This run uses the ASAP7 PDK with modified .lib files. The gates' delay, capacitance and power values were changed, so the results differ from those of the original ASAP7. The other PDK files (.lef, .gds, wire RC) are unchanged.

`src/rtl/reg_file_mp_if.sv`:
```
// reg_file_mp_if: write, read, and scoreboard bus for the multi-port register file.
interface reg_file_mp_if #(
  parameter int DATA_W = 4,
  parameter int DEPTH = 8,
  parameter int NUM_RD = 2,
  localparam int ADDR_W = $clog2(DEPTH)
);
  logic                     wr0_en;
  logic [ADDR_W-1:0]        wr0_addr;
  logic [DATA_W-1:0]        wr0_data;
  logic                     wr1_en;
  logic [ADDR_W-1:0]        wr1_addr;
  logic [DATA_W-1:0]        wr1_data;
  logic [NUM_RD*ADDR_W-1:0] rd_addr;
  logic [NUM_RD*DATA_W-1:0] rd_data;
  logic [NUM_RD-1:0]        rd_busy;
  logic                     sb_set_en;
  logic [ADDR_W-1:0]        sb_set_addr;
  logic                     any_busy;
  modport master (
    output wr0_en, wr0_addr, wr0_data, wr1_en, wr1_addr, wr1_data,
    output rd_addr, sb_set_en, sb_set_addr,
    input  rd_data, rd_busy, any_busy
  );
  modport slave (
    input  wr0_en, wr0_addr, wr0_data, wr1_en, wr1_addr, wr1_data,
    input  rd_addr, sb_set_en, sb_set_addr,
    output rd_data, rd_busy, any_busy
  );
endinterface

```
`src/rtl/reg_file_mp.sv`:
```
// reg_file_mp: 2-write/N-read register file with write-first forwarding and busy scoreboard.
// Define REG_FILE_MP_ZERO_REG_EN to hardwire register 0 to zero (never busy).
module reg_file_mp #(
  parameter int DATA_W = 4,
  parameter int DEPTH = 8,
  parameter int NUM_RD = 2,
  localparam int ADDR_W = $clog2(DEPTH)
) (
  input logic clk,
  input logic reset,
  reg_file_mp_if.slave bus
);
  logic [DATA_W-1:0] mem [DEPTH];
  logic [DATA_W-1:0] mem_nxt [DEPTH];
  logic [DEPTH-1:0] busy, busy_nxt, wr0_hit, wr1_hit, set_hit;
  assign wr0_hit = DEPTH'(bus.wr0_en) << bus.wr0_addr;
  assign wr1_hit = DEPTH'(bus.wr1_en) << bus.wr1_addr;
  assign set_hit = DEPTH'(bus.sb_set_en) << bus.sb_set_addr;
  // Next-state arrays feed both the state registers and the read ports, giving write-first reads.
  always_comb begin
    for (int i = 0; i < DEPTH; i++) begin
      mem_nxt[i] = wr1_hit[i] ? bus.wr1_data : wr0_hit[i] ? bus.wr0_data : mem[i];
      busy_nxt[i] = set_hit[i] | (busy[i] & ~(wr0_hit[i] | wr1_hit[i]));
    end
`ifdef REG_FILE_MP_ZERO_REG_EN
    mem_nxt[0] = '0;
    busy_nxt[0] = 1'b0;
`endif
  end
  always_ff @(posedge clk) begin
    if (reset) begin
      for (int i = 0; i < DEPTH; i++) mem[i] <= '0;
      busy <= '0;
      bus.rd_data <= '0;
      bus.rd_busy <= '0;
      bus.any_busy <= 1'b0;
    end else begin
      for (int i = 0; i < DEPTH; i++) mem[i] <= mem_nxt[i];
      busy <= busy_nxt;
      for (int k = 0; k < NUM_RD; k++) begin
        bus.rd_data[k*DATA_W +: DATA_W] <= mem_nxt[bus.rd_addr[k*ADDR_W +: ADDR_W]];
        bus.rd_busy[k] <= busy_nxt[bus.rd_addr[k*ADDR_W +: ADDR_W]];
      end
      bus.any_busy <= |busy_nxt;
    end
  end
endmodule
```
`src/flat_wrapper.sv`:
```
// flat-port wrapper written by rule: the top's interface ports become plain ports
module reg_file_mp_flat 
#(
  parameter int DATA_W = 4,
  parameter int DEPTH = 8,
  parameter int NUM_RD = 2,
  localparam int ADDR_W = $clog2(DEPTH)
)
  (clk, reset, bus_wr0_en, bus_wr0_addr, bus_wr0_data, bus_wr1_en, bus_wr1_addr, bus_wr1_data, bus_rd_addr, bus_sb_set_en, bus_sb_set_addr, bus_rd_data, bus_rd_busy, bus_any_busy);
  reg_file_mp_if #(.DATA_W(DATA_W), .DEPTH(DEPTH), .NUM_RD(NUM_RD)) bus_i ();
  input logic clk;
  input logic reset;
  input wire logic [$bits(bus_i.wr0_en)-1:0] bus_wr0_en;
  input wire logic [$bits(bus_i.wr0_addr)-1:0] bus_wr0_addr;
  input wire logic [$bits(bus_i.wr0_data)-1:0] bus_wr0_data;
  input wire logic [$bits(bus_i.wr1_en)-1:0] bus_wr1_en;
  input wire logic [$bits(bus_i.wr1_addr)-1:0] bus_wr1_addr;
  input wire logic [$bits(bus_i.wr1_data)-1:0] bus_wr1_data;
  input wire logic [$bits(bus_i.rd_addr)-1:0] bus_rd_addr;
  input wire logic [$bits(bus_i.sb_set_en)-1:0] bus_sb_set_en;
  input wire logic [$bits(bus_i.sb_set_addr)-1:0] bus_sb_set_addr;
  output wire logic [$bits(bus_i.rd_data)-1:0] bus_rd_data;
  output wire logic [$bits(bus_i.rd_busy)-1:0] bus_rd_busy;
  output wire logic [$bits(bus_i.any_busy)-1:0] bus_any_busy;
  assign bus_i.wr0_en = bus_wr0_en;
  assign bus_i.wr0_addr = bus_wr0_addr;
  assign bus_i.wr0_data = bus_wr0_data;
  assign bus_i.wr1_en = bus_wr1_en;
  assign bus_i.wr1_addr = bus_wr1_addr;
  assign bus_i.wr1_data = bus_wr1_data;
  assign bus_i.rd_addr = bus_rd_addr;
  assign bus_i.sb_set_en = bus_sb_set_en;
  assign bus_i.sb_set_addr = bus_sb_set_addr;
  assign bus_rd_data = bus_i.rd_data;
  assign bus_rd_busy = bus_i.rd_busy;
  assign bus_any_busy = bus_i.any_busy;
  reg_file_mp #(.DATA_W(DATA_W), .DEPTH(DEPTH), .NUM_RD(NUM_RD)) u_core (.clk(clk), .reset(reset), .bus(bus_i));
endmodule
```
`config.mk`:
```
export PLATFORM = asap7
export DESIGN_NAME = reg_file_mp_flat
export DESIGN_NICKNAME = d
export VERILOG_FILES = /design/src/rtl/reg_file_mp_if.sv /design/src/rtl/reg_file_mp.sv /design/src/flat_wrapper.sv
export SDC_FILE = /design/constraint.sdc
export NUM_CORES = 1
export LEC_CHECK = 0
export BUFFER_PORTS_ARGS = -buffer_cell BUFx2_ASAP7_75t_R
export CAP_MARGIN = 40
export CORE_MARGIN = 1
export CORE_UTILIZATION = 35
export CORNER = WC
export CTS_BUF_LIST = BUFx16f_ASAP7_75t_R
export DETAILED_ROUTE_END_ITERATION = 7
export GPL_TIMING_DRIVEN = 0
export HOLD_SLACK_MARGIN = 3.0
export SETUP_SLACK_MARGIN = 10.0
export SLEW_MARGIN = 10
export SYNTH_ARGS = -nofsm -noshare
export SYNTH_HDL_FRONTEND = slang
export SYNTH_SLANG_ARGS = --single-unit
export WC_NLDM_LIB_FILES = /design/modified/asap7sc7p5t_AO_RVT_SS_nldm_211120.lib /design/modified/asap7sc7p5t_INVBUF_RVT_SS_nldm_220122.lib /design/modified/asap7sc7p5t_OA_RVT_SS_nldm_211120.lib /design/modified/asap7sc7p5t_SIMPLE_RVT_SS_nldm_211120.lib /design/modified/asap7sc7p5t_SEQ_RVT_SS_nldm_220123.lib
```
`constraint.sdc`:
```
# times in ps, capacitances in fF
create_clock -name clk -period 367 [get_ports clk]
set_clock_uncertainty 15 [all_clocks]
set_input_delay 36.7 -clock clk [delete_from_list [all_inputs] [get_ports clk]]
set_output_delay 36.7 -clock clk [all_outputs]
set_load 0.5 [all_outputs]
```
`asap7_excerpts/config.mk`:
```
# Excerpt of asap7/config.mk
# The design's config.mk overrides what is set with ?=.
export DONT_USE_CELLS          = *x1p*_ASAP7* *xp*_ASAP7*
export DONT_USE_CELLS          += SDF* ICG*
export MIN_ROUTING_LAYER       ?= M2
export MIN_CLK_ROUTING_LAYER   ?= M4
export MAX_ROUTING_LAYER       ?= M7
```
`asap7_excerpts/tech.lef`:
```
# Excerpt of asap7/lef/asap7_tech_1x_201209.lef
LAYER M2
  TYPE ROUTING ;
  DIRECTION HORIZONTAL ;
  WIDTH 0.018 ;
  PITCH 0.045 0.036 ;
END M2
LAYER M3
  TYPE ROUTING ;
  DIRECTION VERTICAL ;
  PITCH 0.036 ;
  WIDTH 0.018 ;
END M3
LAYER M4
  TYPE ROUTING ;
  DIRECTION HORIZONTAL ;
  PITCH 0.048 ;
  WIDTH 0.024 ;
END M4
LAYER M5
  TYPE ROUTING ;
  DIRECTION VERTICAL ;
  PITCH 0.048 ;
  WIDTH 0.024 ;
END M5
LAYER M6
  TYPE ROUTING ;
  DIRECTION HORIZONTAL ;
  PITCH 0.064 ;
  WIDTH 0.032 ;
END M6
LAYER M7
  TYPE ROUTING ;
  DIRECTION VERTICAL ;
  PITCH 0.064 ;
  WIDTH 0.032 ;
  TYPE ROUTING ;
  DIRECTION VERTICAL ;
END M7
# Excerpt of asap7/lef/asap7sc7p5t_28_R_1x_220121a.lef
SITE asap7sc7p5t
  CLASS CORE ;
  SIZE 0.054 BY 0.270 ;
END asap7sc7p5t
```
`asap7_excerpts/setRC.tcl`:
```
# Excerpt of asap7/setRC.tcl
# Resistance in kohm and capacitance in fF, per um of wire. Final timing uses extracted values instead.
set_layer_rc -layer M2 -resistance 4.62311E-02 -capacitance 1.84542E-01
set_layer_rc -layer M3 -resistance 3.63251E-02 -capacitance 1.53955E-01
set_layer_rc -layer M4 -resistance 2.03083E-02 -capacitance 1.89434E-01
set_layer_rc -layer M5 -resistance 1.93005E-02 -capacitance 1.71593E-01
set_layer_rc -layer M6 -resistance 1.18619E-02 -capacitance 1.76146E-01
set_layer_rc -layer M7 -resistance 1.25311E-02 -capacitance 1.47030E-01
set_wire_rc -signal -resistance 3.23151E-02 -capacitance 1.73323E-01
set_wire_rc -clock -resistance 5.13971E-02 -capacitance 1.44549E-01
```
`asap7_excerpts/modified/cells.lib`:
```
/* modified .lib: these are not the original PDK's values */
/* An excerpt, not the whole library; the values are the modified ones that the flow read. It holds,
   for a selection of cell families, the type with the most total area after synthesis (run 1). It
   also covers part of the worst setup path after synthesis (run 1). Some of that path's arcs have
   their delay table, with only the index points near the path's slews and loads. Of an arc's
   conditions, only those that set its delay on the path are kept. The other tables are samples, cut
   to their first index points. Units and nominal conditions, the same in each file, are given once.
   Other cells, attributes and tables are omitted. */
/* /design/modified/asap7sc7p5t_AO_RVT_SS_nldm_211120.lib (modified) */
library (asap7sc7p5t_AO_RVT_SS_nldm_211120) {
  delay_model : table_lookup;
  capacitive_load_unit (1,ff);
  leakage_power_unit : "1pW";
  time_unit : "1ps";
  voltage_unit : "1V";
  input_threshold_pct_fall : 50;
  input_threshold_pct_rise : 50;
  nom_voltage : 0.63;
  output_threshold_pct_fall : 50;
  output_threshold_pct_rise : 50;
  slew_lower_threshold_pct_fall : 10;
  slew_lower_threshold_pct_rise : 10;
  slew_upper_threshold_pct_fall : 90;
  slew_upper_threshold_pct_rise : 90;
  lu_table_template (delay_template_7x7_x1) {
    variable_1 : input_net_transition;
    variable_2 : total_output_net_capacitance;
  }
  cell (AO31x2_ASAP7_75t_R) {
    area : 0.23328;
    leakage_power () {
      value : 3413.88;
    }
    pin (Y) {
      direction : output;
      function : "(A1 * A2 * A3) + (B)";
      timing () {
        related_pin : "A1";
        timing_sense : positive_unate;
        timing_type : combinational;
        cell_rise (delay_template_7x7_x1) {
          index_1 ("5, 10, 20");
          index_2 ("1.44, 2.88");
          values ( \
            "24.7776, 29.5811", \
            "25.862, 30.6624", \
            "28.4189, 33.1947" \
          );
        }
      }
    }
    pin (A1) {
      direction : input;
      capacitance : 0.830129;
    }
    pin (A2) {
      direction : input;
      capacitance : 0.771291;
    }
    pin (A3) {
      direction : input;
      capacitance : 0.763734;
    }
    pin (B) {
      direction : input;
      capacitance : 0.695968;
    }
  }
}
/* /design/modified/asap7sc7p5t_INVBUF_RVT_SS_nldm_220122.lib (modified) */
library (asap7sc7p5t_INVBUF_RVT_SS_nldm_211120) {
  lu_table_template (delay_template_7x7_x1) {
    variable_1 : input_net_transition;
    variable_2 : total_output_net_capacitance;
  }
  cell (BUFx2_ASAP7_75t_R) {
    area : 0.0729;
    leakage_power () {
      value : 3111.74;
    }
    pin (Y) {
      direction : output;
      function : "A";
    }
    pin (A) {
      direction : input;
      capacitance : 0.58754;
    }
  }
  cell (BUFx3_ASAP7_75t_R) {
    area : 0.08748;
    pin (Y) {
      direction : output;
      function : "A";
      timing () {
        related_pin : "A";
        timing_sense : positive_unate;
        timing_type : combinational;
        cell_fall (delay_template_7x7_x1) {
          index_1 ("10, 20, 40");
          index_2 ("1.44, 2.88, 5.76");
          values ( \
            "20.8813, 23.5566, 28.0125", \
            "23.7683, 26.4463, 30.913", \
            "29.261, 31.9186, 36.4022" \
          );
        }
      }
    }
    pin (A) {
      direction : input;
      capacitance : 0.68174;
    }
  }
  cell (BUFx6f_ASAP7_75t_R) {
    area : 0.1458;
    pin (Y) {
      direction : output;
      function : "A";
      timing () {
        related_pin : "A";
        timing_sense : positive_unate;
        timing_type : combinational;
        cell_fall (delay_template_7x7_x1) {
          index_1 ("5, 10");
          index_2 ("2.88, 5.76");
          values ( \
            "18.5134, 21.1851", \
            "20.0068, 22.628" \
          );
        }
      }
    }
    pin (A) {
      direction : input;
      capacitance : 1.29832;
    }
  }
  cell (INVx1_ASAP7_75t_R) {
    area : 0.04374;
    leakage_power () {
      value : 947.592;
    }
    pin (Y) {
      direction : output;
      function : "!A";
      timing () {
        related_pin : "A";
        timing_sense : negative_unate;
        timing_type : combinational;
        cell_rise (delay_template_7x7_x1) {
          index_1 ("5, 10");
          index_2 ("0.72, 1.44");
          values ( \
            "6.85586, 10.0901", \
            "8.0768, 11.3333" \
          );
        }
      }
    }
    pin (A) {
      direction : input;
      capacitance : 0.601917;
    }
  }
}
/* /design/modified/asap7sc7p5t_OA_RVT_SS_nldm_211120.lib (modified) */
library (asap7sc7p5t_OA_RVT_SS_nldm_211120) {
  lu_table_template (delay_template_7x7_x1) {
    variable_1 : input_net_transition;
    variable_2 : total_output_net_capacitance;
  }
  cell (OA211x2_ASAP7_75t_R) {
    area : 0.11664;
    leakage_power () {
      value : 2110.04;
    }
    pin (Y) {
      direction : output;
      function : "(A1 * B * C) + (A2 * B * C)";
      timing () {
        related_pin : "B";
        timing_sense : positive_unate;
        timing_type : combinational;
        when : "(A1 * A2 * C)";
        cell_fall (delay_template_7x7_x1) {
          index_1 ("10, 20");
          index_2 ("1.44, 2.88");
          values ( \
            "37.5145, 41.81", \
            "39.7243, 44.018" \
          );
        }
      }
      timing () {
        related_pin : "C";
        timing_sense : positive_unate;
        timing_type : combinational;
        when : "(A1 * A2 * B)";
        cell_fall (delay_template_7x7_x1) {
          index_1 ("10, 20, 40");
          index_2 ("1.44, 2.88");
          values ( \
            "39.2535, 43.5879", \
            "41.5765, 45.9181", \
            "46.6982, 51.0154" \
          );
        }
      }
    }
    pin (A1) {
      direction : input;
      capacitance : 0.538496;
    }
    pin (A2) {
      direction : input;
      capacitance : 0.57287;
    }
    pin (B) {
      direction : input;
      capacitance : 0.434281;
    }
    pin (C) {
      direction : input;
      capacitance : 0.446436;
    }
  }
}
/* /design/modified/asap7sc7p5t_SIMPLE_RVT_SS_nldm_211120.lib (modified) */
library (asap7sc7p5t_SIMPLE_RVT_SS_nldm_211120) {
  lu_table_template (delay_template_7x7_x1) {
    variable_1 : input_net_transition;
    variable_2 : total_output_net_capacitance;
  }
  power_lut_template (power_template_7x7_x1) {
    variable_1 : input_transition_time;
    variable_2 : total_output_net_capacitance;
  }
  cell (AND2x2_ASAP7_75t_R) {
    area : 0.08748;
    leakage_power () {
      value : 2642.4;
    }
    pin (Y) {
      direction : output;
      function : "(A * B)";
      timing () {
        related_pin : "A";
        timing_sense : positive_unate;
        timing_type : combinational;
        cell_rise (delay_template_7x7_x1) {
          index_1 ("5, 10, 20");
          index_2 ("1.44, 2.88");
          values ( \
            "17.8489, 21.4278", \
            "18.7484, 22.3255", \
            "20.4007, 23.9667" \
          );
        }
      }
      internal_power () {
        related_pin : "B";
        rise_power (power_template_7x7_x1) {
          index_1 ("5, 10, 20");
          index_2 ("1.44, 2.88, 5.76");
          values ( \
            "0.143013, 0.149245, 0.154779", \
            "0.141264, 0.147083, 0.152769", \
            "0.137607, 0.142996, 0.148364" \
          );
        }
      }
    }
    pin (A) {
      direction : input;
      capacitance : 0.380372;
    }
    pin (B) {
      direction : input;
      capacitance : 0.41683;
    }
  }
  cell (NAND2x1_ASAP7_75t_R) {
    area : 0.08748;
    leakage_power () {
      value : 1458.46;
    }
    pin (Y) {
      direction : output;
      function : "(!A) + (!B)";
      timing () {
        related_pin : "A";
        timing_sense : negative_unate;
        timing_type : combinational;
        cell_rise (delay_template_7x7_x1) {
          index_1 ("5, 10");
          index_2 ("0.72, 1.44");
          values ( \
            "11.0202, 14.5146", \
            "12.2307, 15.7551" \
          );
        }
      }
    }
    pin (A) {
      direction : input;
      capacitance : 0.989642;
    }
    pin (B) {
      direction : input;
      capacitance : 0.989155;
    }
  }
  cell (NOR2x1_ASAP7_75t_R) {
    area : 0.08748;
    leakage_power () {
      value : 1217.28;
    }
    pin (Y) {
      direction : output;
      function : "(!A * !B)";
      internal_power () {
        related_pin : "B";
        rise_power (power_template_7x7_x1) {
          index_1 ("5, 10");
          index_2 ("0.72, 1.44");
          values ( \
            "0.157575, 0.159869", \
            "0.153351, 0.156101" \
          );
        }
      }
    }
    pin (A) {
      direction : input;
      capacitance : 0.930803;
    }
    pin (B) {
      direction : input;
      capacitance : 0.946097;
    }
  }
  cell (NOR3x2_ASAP7_75t_R) {
    area : 0.2916;
    pin (Y) {
      direction : output;
      function : "(!A * !B * !C)";
      timing () {
        related_pin : "C";
        timing_sense : negative_unate;
        timing_type : combinational;
        cell_rise (delay_template_7x7_x1) {
          index_1 ("10, 20, 40");
          index_2 ("1.44, 2.88");
          values ( \
            "16.9974, 21.1062", \
            "19.2253, 23.3637", \
            "22.3715, 26.8798" \
          );
        }
      }
    }
    pin (A) {
      direction : input;
      capacitance : 2.47841;
    }
    pin (B) {
      direction : input;
      capacitance : 2.41242;
    }
    pin (C) {
      direction : input;
      capacitance : 2.21781;
    }
  }
  cell (OR3x1_ASAP7_75t_R) {
    area : 0.08748;
    pin (Y) {
      direction : output;
      function : "(A) + (B) + (C)";
      timing () {
        related_pin : "B";
        timing_sense : positive_unate;
        timing_type : combinational;
        cell_fall (delay_template_7x7_x1) {
          index_1 ("10, 20");
          index_2 ("0.72, 1.44, 2.88");
          values ( \
            "29.1568, 32.8514, 38.8972", \
            "30.565, 34.2634, 40.3124" \
          );
        }
      }
    }
    pin (A) {
      direction : input;
      capacitance : 0.58213;
    }
    pin (B) {
      direction : input;
      capacitance : 0.541557;
    }
    pin (C) {
      direction : input;
      capacitance : 0.542109;
    }
  }
  cell (OR4x1_ASAP7_75t_R) {
    area : 0.10206;
    leakage_power () {
      value : 1198.22;
    }
    pin (Y) {
      direction : output;
      function : "(A) + (B) + (C) + (D)";
    }
    pin (A) {
      direction : input;
      capacitance : 0.587227;
    }
    pin (B) {
      direction : input;
      capacitance : 0.540473;
    }
    pin (C) {
      direction : input;
      capacitance : 0.536204;
    }
    pin (D) {
      direction : input;
      capacitance : 0.556443;
    }
  }
  cell (OR5x2_ASAP7_75t_R) {
    area : 0.13122;
    pin (Y) {
      direction : output;
      function : "(A) + (B) + (C) + (D) + (E)";
      timing () {
        related_pin : "B";
        timing_sense : positive_unate;
        timing_type : combinational;
        cell_fall (delay_template_7x7_x1) {
          index_1 ("10, 20");
          index_2 ("1.44, 2.88");
          values ( \
            "53.8048, 59.2649", \
            "55.0282, 60.4761" \
          );
        }
      }
    }
    pin (A) {
      direction : input;
      capacitance : 0.511321;
    }
    pin (B) {
      direction : input;
      capacitance : 0.457997;
    }
    pin (C) {
      direction : input;
      capacitance : 0.456246;
    }
    pin (D) {
      direction : input;
      capacitance : 0.458731;
    }
    pin (E) {
      direction : input;
      capacitance : 0.498752;
    }
  }
}
/* /design/modified/asap7sc7p5t_SEQ_RVT_SS_nldm_220123.lib (modified) */
library (asap7sc7p5t_SEQ_RVT_SS_nldm_220123) {
  lu_table_template (delay_template_7x7) {
    variable_1 : input_net_transition;
    variable_2 : total_output_net_capacitance;
  }
  power_lut_template (passive_power_template_7x1) {
    variable_1 : input_transition_time;
  }
  cell (DFFHQNx1_ASAP7_75t_R) {
    area : 0.2916;
    leakage_power () {
      value : 4659.4;
    }
    pin (QN) {
      direction : output;
      function : "IQN";
      timing () {
        related_pin : "CLK";
        timing_sense : non_unate;
        timing_type : rising_edge;
        cell_rise (delay_template_7x7) {
          index_1 ("5, 10");
          index_2 ("0.72, 1.44");
          values ( \
            "54.4259, 60.4624", \
            "55.8534, 61.8858" \
          );
        }
      }
    }
    pin (CLK) {
      direction : input;
      capacitance : 0.388575;
      internal_power () {
        when : "(!D * !QN)";
        fall_power (passive_power_template_7x1) {
          index_1 ("5, 10");
          values ( \
            "0.600232, 0.597435" \
          );
        }
      }
    }
    pin (D) {
      direction : input;
      capacitance : 0.456512;
    }
    ff (IQN,IQNN) {
      clocked_on : "CLK";
      next_state : "!D";
    }
  }
}
```
(results with the modified .lib)
# [Word-level counts from Yosys, hierarchy flattened]
# Memory sizes are Yosys's and may differ from the RTL's.
# Index checks and enable logic that the tools add are counted.
[totals] register_bits=19 ramBits=32 output_inout_bits=11 wordCells=92 memories=1
[mem_list] memory="u_core.mem" words=8 word_bits=4 read_ports=8 rd_clocked_by_memory_dff=0 write_ports=8 line_no="reg_file_mp.sv:13" source="logic [DATA_W-1:0] mem [DEPTH];"
[classes] n_lt_le_gt_ge=4 shift=3 muxes=37 n_bitwise=42 n_reduce_logical=1
[op_table] cell="4-bit two-way mux" count=28
[op_table] cell="4-bit binary-select mux with 3-bit select" count=2
[op_table] cell="1-bit OR" count=24
[op_table] cell="1-bit by 3-bit << shifter with 8-bit output" count=3
[op_table] cell="1-bit AND" count=8
[op_table] cell="4-bit greater-or-equal comparator (second input constant)" count=2
[op_table] cell="3-bit by 4-bit < comparator with 1-bit output (second input constant)" count=2
[op_table] cell="1-bit NOT" count=8
[op_table] cell="3-bit NOT with 4-bit output" count=2
[op_table] cell="8-bit OR reduction" count=1
[op_table] cell="1-bit binary-select mux with 3-bit select" count=2
[op_table] cell="1-bit two-way mux" count=5

# [Depth between registers and ports, before layout]
# Gate-level depths: netlist (run 1).
[logic_depth] ltp_word=7 depth_mapped=8 ltp_nobuf=6

# [Least setup slack after synthesis (run 1)]
# OpenSTA, ideal clock, no wires.
[synth_path] path_type="input -> register" from="input bus_wr0_addr[0]" to="register, netlist name u_core.bus.rd_data[6]" t_arrival_ps=262.1 slack_ps=66.8 path_stages=7 cell_sequence="BUFx6f BUFx3 OR5x2 OA211x2 OR3x1 OA211x2 NOR3x2"
[synth_between] elab_chain_cells=6
[synth_rtl] element="from (decl)" line_no="flat_wrapper.sv:14" source="input wire logic [$bits(bus_i.wr0_addr)-1:0] bus_wr0_addr;"
[synth_rtl] element="1-bit by 3-bit << shifter with 8-bit output (*)" line_no="reg_file_mp.sv:16" source="assign wr0_hit = DEPTH'(bus.wr0_en) << bus.wr0_addr;"
[synth_rtl] element="4-bit two-way mux (2 in a row)" line_no="reg_file_mp.sv:22" source="mem_nxt[i] = wr1_hit[i] ? bus.wr1_data : wr0_hit[i] ? bus.wr0_data : mem[i];"
[synth_rtl] element="4-bit binary-select mux with 3-bit select (*)" line_no="reg_file_mp.sv:41" source="bus.rd_data[k*DATA_W +: DATA_W] <= mem_nxt[bus.rd_addr[k*ADDR_W +: ADDR_W]];"
[synth_rtl] element="4-bit two-way mux (implied by the code) (*) (2 in a row)" line_no="reg_file_mp.sv:41"
# Every way passes the cells marked *; elsewhere a longest branch is shown, timed or not. The select of a mux whose other input is x is not followed.
# A chain may end at the register's enable or synchronous reset.

# [Worst setup path in the final report (run 1)]
[layout_path] from="input bus_wr0_addr[1]" to="register, netlist name u_core.bus.rd_data[6]"
[layout_between] elab_chain_cells=6
[layout_rtl] element="1-bit by 3-bit << shifter with 8-bit output (*)" line_no="reg_file_mp.sv:16"
[layout_rtl] element="4-bit two-way mux (2 in a row)" line_no="reg_file_mp.sv:22"
[layout_rtl] element="4-bit binary-select mux with 3-bit select (*)" line_no="reg_file_mp.sv:41"
[layout_rtl] element="4-bit two-way mux (implied by the code) (*) (2 in a row)" line_no="reg_file_mp.sv:41"
# Marked as above.

# [The excerpt's cells in the synthesized netlist (run 1)]
[synth_cell_usage] lib_cell="DFFHQNx1" count=51 area_um2=14.872
[synth_cell_usage] lib_cell="AND2x2" count=40 area_um2=3.499
[synth_cell_usage] lib_cell="NOR2x1" count=34 area_um2=2.974
[synth_cell_usage] lib_cell="OA211x2" count=25 area_um2=2.916
[synth_cell_usage] lib_cell="INVx1" count=53 area_um2=2.318
[synth_cell_usage] lib_cell="NAND2x1" count=26 area_um2=2.274
[synth_cell_usage] lib_cell="AO31x2" count=9 area_um2=2.100
[synth_cell_usage] lib_cell="OR4x1" count=19 area_um2=1.939
[synth_cell_usage] lib_cell="BUFx2" count=26 area_um2=1.895
[synth_cell_usage] lib_cell="OR3x1" count=18 area_um2=1.575
[synth_cell_usage] lib_cell="NOR3x2" count=2 area_um2=0.583
[synth_cell_usage] lib_cell="BUFx3" count=5 area_um2=0.437
[synth_cell_usage] lib_cell="BUFx6f" count=3 area_um2=0.437
[synth_cell_usage] lib_cell="OR5x2" count=3 area_um2=0.394
[synth_cell_usage] lib_cell="types not in the excerpt (25)" count=150 area_um2=18.619
[synth_cell_usage] lib_cell="all cells" count=464 area_um2=56.833

# [Cell delays on the worst setup path before layout (run 1)]
# OpenSTA, ideal clock, no wires.
[synth_path_start] path_type="input -> register" input_arrival_ps=36.7
[synth_path_arcs] lib_cell="BUFx6f" pins="A to Y" edge_in_out="fall to fall" input_slew_ps=0.0 fanout=10 output_load_fF=5.58 cell_delay_ps=19.6 t_out_ps=56.3
[synth_path_arcs] lib_cell="BUFx3" pins="A to Y" edge_in_out="fall to fall" input_slew_ps=13.2 fanout=10 output_load_fF=5.08 cell_delay_ps=27.9 t_out_ps=84.2
[synth_path_arcs] lib_cell="OR5x2" pins="B to Y" edge_in_out="fall to fall" input_slew_ps=19.2 fanout=1 output_load_fF=0.43 cell_delay_ps=51.1 t_out_ps=135.3
[synth_path_arcs] lib_cell="OA211x2" pins="B to Y" edge_in_out="fall to fall" input_slew_ps=17.7 fanout=3 output_load_fF=1.69 cell_delay_ps=40.0 t_out_ps=175.2
[synth_path_arcs] lib_cell="OR3x1" pins="B to Y" edge_in_out="fall to fall" input_slew_ps=17.8 fanout=1 output_load_fF=0.44 cell_delay_ps=28.8 t_out_ps=204.0
[synth_path_arcs] lib_cell="OA211x2" pins="C to Y" edge_in_out="fall to fall" input_slew_ps=10.8 fanout=1 output_load_fF=2.22 cell_delay_ps=41.8 t_out_ps=245.8
[synth_path_arcs] lib_cell="NOR3x2" pins="C to Y" edge_in_out="fall to rise" input_slew_ps=19.7 fanout=1 output_load_fF=0.46 cell_delay_ps=16.3 t_out_ps=262.1
[synth_capture] t_arrival_ps=262.1 required_ps=328.9 slack_ps=66.8

(results with the modified .lib)
==> impl_metrics.ini, run 1 <==
[outcome]
status = complete, no violations

[synthesis]
synth_largest_area_cell = DFFHQNx1
synth.most_common_cell = INVx1
synthArstFlopShare_pct = 0
ys_seq_area_share_pct = 26.2
syn_area_per_cell_um2 = 0.122
ys_ff_latch = 51
synth_nets = 492
yosys-top-cells-area = DFFHQNx1 26%, AND2x2 6.2%, NOR2x1 5.2%, OA211x2 5.1%, OA31x2 5.0%
syn_inst = 464
synth_top_area_share_pct = 26.2
netlist_area_um2 = 56.8
yosysWarningCount = 1
synth_ff_type = DFFHQNx1
synthDistinctLibCells = 39
synth_commonest_cells = 53 x INVx1, 51 x DFFHQNx1, 40 x AND2x2, 34 x NOR2x1

[detailed_routing]
routedWlPerCell_um = 2.66
drt_iter0_markers = 119
wl_m3_um = 774
drt-m2-wl_um = 589
top_layer_used = M6
vias = 4820
vias_per_cell = 8.07
routed_wl_um = 1590
detail-route-antenna-nets = 0
wl_m4_um = 153
drt_pass1_iterations = 4
drc = 0

[clocking]
ctsHtreeMaxLevel = 2
cts_tree = built
cts_resized = 0
clk_latency_ps = 46
cts_num_sinks = 51
clkTransAtPathRegs_ps = 14
postCtsHoldBufs = 0
numCtsBuffers = 5
clk_path_buf_depth = 2
cts_setup_buffers = 0
cts_root_buf = BUFx16f

[layout]
final_nets = 532
syn_to_final_growth_pct = 12.2
fillerInstances = 808
utilization_pct = 40.4
n_antenna_cell = 0
drive_above_1_share_pct = 41.6

[die]
die_y_um = 14.7
core_um2 = 158
die_w_um = 14.7
start_util_pct = 36.1
io_pins = 39
rows = 46
dieArea_um2 = 217

[placed_design]
place_ws_ps = 17.2
portBuffers = 33
dpl.hpwl_um = 1270
gp_congestion = 0.662

[sta]
rsz0062_at_grt = no
whs_ps = 16.6
fin_ws_ps = 66.9
finalCritPeriodShare_pct = 81.8
max_freq_mhz = 3330
hold_violations = 0
slew_headroom_pct = 63.9
slew_viol_final = 0
worst_pin_slew_ps = 116
fin_crit_ps = 300
finalSetupTns_ps = 0
setup_viol = 0

[worst_setup_path]
crit_type = input pin to flop
setup.worst_path.end_class = flop
cp_data_arrival_time_ps = 312
setup.worst_path.start_class = input pin
worst-path-max-fanout = 10
reg2reg_setup_slack_ps = 120
cp.required_ps = 379

[flow_run]
cap_violations = 0

[grt]
grt_overflow_total = 0
grt_pass1_vias = 4184
grt_max_degree = 17
grt_first_pass_wirelength_um = 2340
track_usage_pct = 8.95

[hold_path]
hold_class = input pin to flop

[pwr]
peakVddDrop_v = 0.00263
p_leak_nw = 899
power_density_mw_per_mm2 = 6490
final cells by class:
class / count / area [um^2] / area share (%)
Tap cell: 92 / 2.68 / 4.21
Timing Repair Buffer: 33 / 2.41 / 3.77
Inverter: 54 / 2.38 / 3.73
Sequential cell: 51 / 14.9 / 23.3
Buffer: 34 / 2.77 / 4.35
Clock buffer: 5 / 1.60 / 2.52
Multi-Input combinational cell: 325 / 36.8 / 57.8
Clock inverter: 3 / 0.219 / 0.343
flip-flops by register name, indices dropped and copies added (netlist names):
signal / count
u_core.mem: 32
u_core.bus.any_busy: 1
u_core.bus.rd_data: 8
u_core.busy: 8
u_core.bus.rd_busy: 2
path summary, 6_finish.rpt:
check,start,to,depth (start not counted)
max,bus_wr0_addr[1],u_core.bus.rd_data[6],7
min,bus_sb_set_addr[2],u_core.busy[1],3
max reg2reg,u_core.mem[0][26],u_core.bus.rd_data[6],5
min reg2reg,u_core.busy[7],u_core.busy[7],2
cells in the final DEF, fill, tap and decap left out, types with 2 or more instances in the layout:
cell type / instances
OR4x2: 3
OA33x2: 10
NAND2x1: 26
OA22x2: 5
OA211x2: 25
OR2x2: 11
AOI211x1: 5
OR4x1: 19
DFFHQNx1: 51
OR5x1: 4
AND2x2: 40
AND3x1: 13
AOI22x1: 2
BUFx3: 5
AO33x2: 4
AND4x1: 20
NOR2x1: 34
OAI22x1: 2
AO22x1: 3
AO21x1: 18
AND5x1: 4
AOI21x1: 8
BUFx16f: 5
AO31x2: 9
NOR3x2: 2
INVx1: 53
INVx2: 2
OA21x2: 6
OR5x2: 3
AO221x1: 5
NOR3x1: 3
OAI21x1: 6
BUFx2: 59
BUFx6f: 3
OR3x1: 18
OA31x2: 13
kinds of logic after synthesis:
kind of cell	Yosys count	synth area share (%)
AO/OA/AOI/OAI	123	30.6
AND/OR/NAND/NOR	202	34.2
flip-flops	51	26.2
buffers and inverters	88	9.06
report_power, final:
| part | switching, mW | internal (mW) | leakage [nW] |
|---|---|---|---|
| sequential | 0.00210 | 0.188 | 201 |
| combinational | 0.0525 | 0.0471 | 636 |
| clock | 0.0502 | 0.0725 | 62.6 |
worst max-delay path, cell delays in order:
cell and delay (ps):
BUFx2 32, BUFx2 45, OR5x1 51, OA211x2 39, OR3x1 34, AO33x2 58
NOR3x2 14
metal layers:
| layer | vias up | GRT usage (%) |
|---|---|---|
| M1 | 1778 | - |
| M2 | 2626 | 20.2 |
| M3 | 347 | 18.2 |
| M4 | 65 | 2.24 |
| M5 | 4 | 2.74 |
| M6 | 0 | 0 |
| M7 | - | 0 |
through the flow:
stage,power [mW],cells,area (um^2)
6_report,0.414,597,63.7
5_1_grt,0.422,597,63.7
4_1_cts,0.413,597,63.7
3_5_place_dp,0.293,589,61.9
3_3_place_gp,0.293,589,61.9
2_1_floorplan,0.273,464,56.8
Note: power is estimated with default switching activity, not from simulation.
==> run 2: changes to the inputs <==
==> constraint.sdc (replaced) <==
# times in ps, capacitances in fF
create_clock -name clk -period 263 [get_ports clk]
set_clock_uncertainty 15 [all_clocks]
set_input_delay 26.3 -clock clk [delete_from_list [all_inputs] [get_ports clk]]
set_output_delay 26.3 -clock clk [all_outputs]
set_load 0.5 [all_outputs]
(results with the modified .lib)
==> impl_metrics.ini, run 2 (same netlist as run 1, synthesis figures left out) <==
[pwr]
power_density_mw_per_mm2 = 8890
p_leak_nw = 1010
peakVddDrop_v = 0.00320

[grt]
grt_overflow_total = 0
grt_first_pass_wirelength_um = 2350
grt_max_degree = 19
track_usage_pct = 9.02
grt_pass1_vias = 4225

[layout]
syn_to_final_growth_pct = 17.7
largest-register = u_core.mem
layout.cells.most_common = BUFx2
utilization_pct = 42.5
final_nets = 544
multi_input_area_um2 = 37.3
stdcell_count = 609
top_regs = u_core.mem (32), u_core.bus.rd_data (8), u_core.busy (8)
n_antenna_cell = 0
seqCellArea_um2 = 14.9
largest_register_ffs = 32
final_cell_mix = 54 x BUFx2, 51 x DFFHQNx1, 47 x INVx1, 38 x AND2x2, 33 x NOR2x1
fin_area_um2 = 66.9
drive_above_1_share_pct = 46.2
fillerInstances = 820

[die]
io_pins = 39
die_y_um = 14.7
start_util_pct = 36.1
core_um2 = 158
dieArea_um2 = 217
die_w_um = 14.7
rows = 46

[worst_setup_path]
reg2reg_to = u_core.bus.rd_data[7]
cp_top_family = compound AO/OA/AOI/OAI gates
reg2reg_from = u_core.mem[0][23]
slowest_delay_ps = 48
cp.depth = 8
cp_data_arrival_time_ps = 273
worstPathCellList = BUFx12f, BUFx12f, OR2x6, OR4x1, OA211x2, OR3x1, AO33x2, AOI211x1
critical_path.endpoint = u_core.bus.rd_data[1]
critPathBufInv = 2
worst-path-max-fanout = 5
cp_common_cell = BUFx12f
setup.worst_path.start_class = input pin
cp.required_ps = 274
startpoint = bus_wr0_addr[2]
crit_type = input pin to flop
r2r_cells = 6
crit_slowest_cell = AO33x2
setup.worst_path.end_class = flop
reg2reg_setup_slack_ps = 12

[detailed_routing]
vias_per_cell = 7.92
routed_wl_um = 1600
wl_m4_um = 163
drc = 0
wl_m3_um = 805
vias = 4826
detail-route-antenna-nets = 0
drt-m2-wl_um = 597
drt_pass1_iterations = 4
drt_iter0_markers = 181
routedWlPerCell_um = 2.63

[outcome]
status = complete, no violations

[sta]
worst_pin_slew_ps = 108
finalCritPeriodShare_pct = 99.6
rsz0062_at_grt = yes
setup_viol = 0
hold_violations = 0
slew_viol_final = 0
max_freq_mhz = 3820
fin_crit_ps = 262
slew_headroom_pct = 66.4

[clocking]
clk_path_buf_depth = 2
clk_latency_ps = 48
clkTransAtPathRegs_ps = 15
cts_tree = built
postCtsHoldBufs = 0
cts_root_buf = BUFx16f
numCtsBuffers = 5
ctsHtreeMaxLevel = 2
cts_num_sinks = 51

[placed_design]
portBuffers = 33
dpl.hpwl_um = 1290
gp_congestion = 0.630
dp_cells = 589
dpl_cell_area_um2 = 62.9

[hold_path]
hold_class = input pin to flop

[flow_run]
cap_violations = 0
-- run 2: worst register-to-register path: stages (launching register included) --
cell and delay [ps]:
DFFHQNx1 58, INVx1 11, OA31x2 29, OA31x2 34, NAND2x1 10, AO33x2 59, NOR3x2 19
-- run 2: timing repair --
action                                  in CTS  in global routing
gates cloned                                 1                  0
pin swaps                                   11                 17
endpoints found under the setup margin       8                 10
resized for setup                           24                 15
setup buffers                                3                  8
-- run 2: final cells by class --
type,count,area share (%)
clock inverters,3,0.741
flip-flops and latches,51,22.2
multi-input cells,325,55.7
well taps,92,4.01
plain buffers,34,5.53
clock buffers,5,2.40
repair buffers,45,5.64
inverters,54,3.75
-- run 2: power by group --
part / internal (mW) / leakage (nW) / switching [mW]
sequential: 0.262 / 201 / 0.00303
clock: 0.104 / 64.7 / 0.0750
combinational: 0.0732 / 741 / 0.0756
-- run 2: per-stage QoR --
stage / TNS, ps / power, mW / hold WS (ps) / setup WS, ps
2_1_floorplan: -72.1 / 0.383 / 24.8 / -14.9
3_3_place_gp: -776 / 0.412 / 55.1 / -69.9
3_5_place_dp: -814 / 0.413 / 55.0 / -72.8
4_1_cts: 0 / 0.592 / 4.07 / 1.82
5_1_grt: -2.60 / 0.608 / 5.45 / -1.71
6_report: 0 / 0.595 / 5.25 / 0.935
-- run 2: how the worst min path moves through the flow --
stage	start	to	slack, ps	cells past startpoint
floorplan	bus_sb_set_addr[1]	u_core.busy[1]	25	2
global placement	bus_sb_set_addr[2]	u_core.busy[1]	55	3
detailed placement	bus_sb_set_addr[1]	u_core.busy[1]	55	3
CTS	bus_sb_set_addr[1]	u_core.busy[1]	4	3
global route	bus_sb_set_addr[1]	u_core.busy[1]	5	3
finish	bus_sb_set_addr[1]	u_core.busy[1]	5	3
-- run 2: routing by layer --
metal,global-route usage (%),vias to the layer above,share of wire (%)
M6,0,0,0
M1,-,1802,-
M3,18.9,333,50
M7,0,-,0
M2,20.8,2656,37
M5,1.81,0,2.2
M4,1.96,35,10
==> run 3: changes to the inputs <==
--- a/config.mk
+++ b/config.mk
@@ -8,12 +8,13 @@
 export BUFFER_PORTS_ARGS = -buffer_cell BUFx2_ASAP7_75t_R
 export CAP_MARGIN = 40
 export CORE_MARGIN = 1
-export CORE_UTILIZATION = 35
+export CORE_UTILIZATION = 45
 export CORNER = WC
 export CTS_BUF_LIST = BUFx16f_ASAP7_75t_R
 export DETAILED_ROUTE_END_ITERATION = 7
 export GPL_TIMING_DRIVEN = 0
 export HOLD_SLACK_MARGIN = 3.0
+export PLACE_DENSITY = 0.67
 export SETUP_SLACK_MARGIN = 10.0
 export SLEW_MARGIN = 10
 export SYNTH_ARGS = -nofsm -noshare
(results with the modified .lib)
==> impl_metrics.ini, run 3 (same netlist as run 1, synthesis figures left out) <==
[worst_setup_path]
cp_common_cell = BUFx12f
worst-path-max-fanout = 5
cp_data_arrival_time_ps = 275
critical_path.endpoint = u_core.bus.rd_data[5]
crit_type = input pin to flop
crit_slowest_cell = AO33x2
worstPathCellList = BUFx12f, BUFx12f, OR2x6, OR4x1, OA211x2, OR3x1, AO33x2, AOI211x1
reg2reg_setup_slack_ps = 17
r2r_cells = 5
startpoint = bus_wr0_addr[2]
reg2reg_from = u_core.mem[0][26]
reg2reg_to = u_core.bus.rd_data[6]
slowest_delay_ps = 49
setup.worst_path.end_class = flop
cp.required_ps = 275
setup.worst_path.start_class = input pin

[grt]
grt_overflow_total = 0
track_usage_pct = 10.4
grt_max_degree = 19
grt_pass1_vias = 4118
grt_first_pass_wirelength_um = 2270

[sta]
whs_ps = 5.91
setup_viol = 0
max_freq_mhz = 3810
fin_crit_ps = 263
rsz0062_at_grt = yes
worst_pin_slew_ps = 102
slew_headroom_pct = 68.2
slew_viol_final = 0
finalSetupTns_ps = 0
hold_violations = 0
finalCritPeriodShare_pct = 99.9

[die]
core_um2 = 124
rows = 41
die_y_um = 13.2
start_util_pct = 45.9
io_pins = 39
dieArea_um2 = 175
die_w_um = 13.2

[layout]
largest-register = u_core.mem
n_antenna_cell = 0
largest_register_ffs = 32
utilization_pct = 53.6
multi_input_area_um2 = 37.2
final_nets = 541
seqCellArea_um2 = 14.9
final_cell_mix = 52 x BUFx2, 51 x DFFHQNx1, 48 x INVx1, 38 x AND2x2, 33 x NOR2x1
layout.cells.most_common = BUFx2
top_regs = u_core.mem (32), u_core.bus.rd_data (8), u_core.busy (8)
fillerInstances = 634
drive_above_1_share_pct = 45.1
syn_to_final_growth_pct = 16.6

[pwr]
p_leak_nw = 996
total_power_mw = 0.592
power_density_mw_per_mm2 = 8930
peakVddDrop_v = 0.00569

[detailed_routing]
routedWlPerCell_um = 2.55
drt_pass1_iterations = 4
routed_wl_um = 1520
vias_per_cell = 8.04
detail-route-antenna-nets = 0
wl_m3_um = 744
drt_iter0_markers = 127
wl_m4_um = 165
drt-m2-wl_um = 561
vias = 4791
drc = 0

[clocking]
ctsHtreeMaxLevel = 2
cts_num_sinks = 51
cts_tree = built
clk_latency_ps = 47
cts_root_buf = BUFx16f
postCtsHoldBufs = 0
numCtsBuffers = 5
clk_path_buf_depth = 2
clkTransAtPathRegs_ps = 15

[hold_path]
hold_depth = 2
hold_class = input pin to flop

[flow_run]
cap_violations = 0

[outcome]
status = complete, no violations

[placed_design]
dpl.hpwl_um = 1210
portBuffers = 33
gp_congestion = 0.630
==> run 3: power by group <==
| part | internal, mW | switching (mW) |
|---|---|---|
| registers | 0.263 | 0.00291 |
| clock network | 0.104 | 0.0740 |
| logic | 0.0724 | 0.0746 |
==> run 3: through the flow <==
step | area (um^2) | std cells | setup WS, ps
6_report | 66.3 | 596 | 0.298
3_5_place_dp | 62.7 | 579 | -72.6
4_1_cts | 65.8 | 592 | 1.75
5_1_grt | 66.3 | 596 | -2.85
3_3_place_gp | 62.7 | 579 | -69.9
2_1_floorplan | 57.9 | 464 | -14.9
==> run 3: layout make-up <==
| type | instances | share of cell area (%) |
|---|---|---|
| well taps | 82 | 3.61 |
| clock buffers | 5 | 2.42 |
| clock inverters | 3 | 0.748 |
| flip-flops and latches | 51 | 22.4 |
| inverters | 54 | 3.76 |
| repair buffers | 42 | 5.35 |
| plain buffers | 34 | 5.59 |
| multi-input cells | 325 | 56.1 |
==> run 3: per-layer routing <==
metal,vias up,share of wire (%),GRT usage (%)
M7,-,0,0
M5,3,2.9,2.35
M2,2587,37,24.2
M6,0,0.066,0
M3,358,49,21.3
M1,1796,-,-
M4,47,11,2.63
==> run 3: worst min path at each step <==
stage,start,to,slack [ps]
after floorplan,bus_sb_set_addr[1],u_core.busy[1],25
after global placement,bus_sb_set_addr[2],u_core.busy[1],55
after detailed placement,bus_sb_set_addr[2],u_core.busy[1],55
after CTS,bus_sb_set_addr[2],u_core.busy[1],5
after global routing,bus_rd_addr[5],u_core.bus.rd_busy[1],5
final,bus_rd_addr[5],u_core.bus.rd_busy[1],6
==> run 3: repair_timing <==
item | CTS | global route
setup endpoints to repair | 10 | 8
pin swaps | 9 | 13
setup buffers | 4 | 4
gates resized for setup | 24 | 10
gates cloned | 1 | 0
==> run 3: critical path: cells and delay by family <==
family / cells / cell delay [ps]
simple gates: 3 / 97
compound gates: 3 / 114
buf+inv: 2 / 36
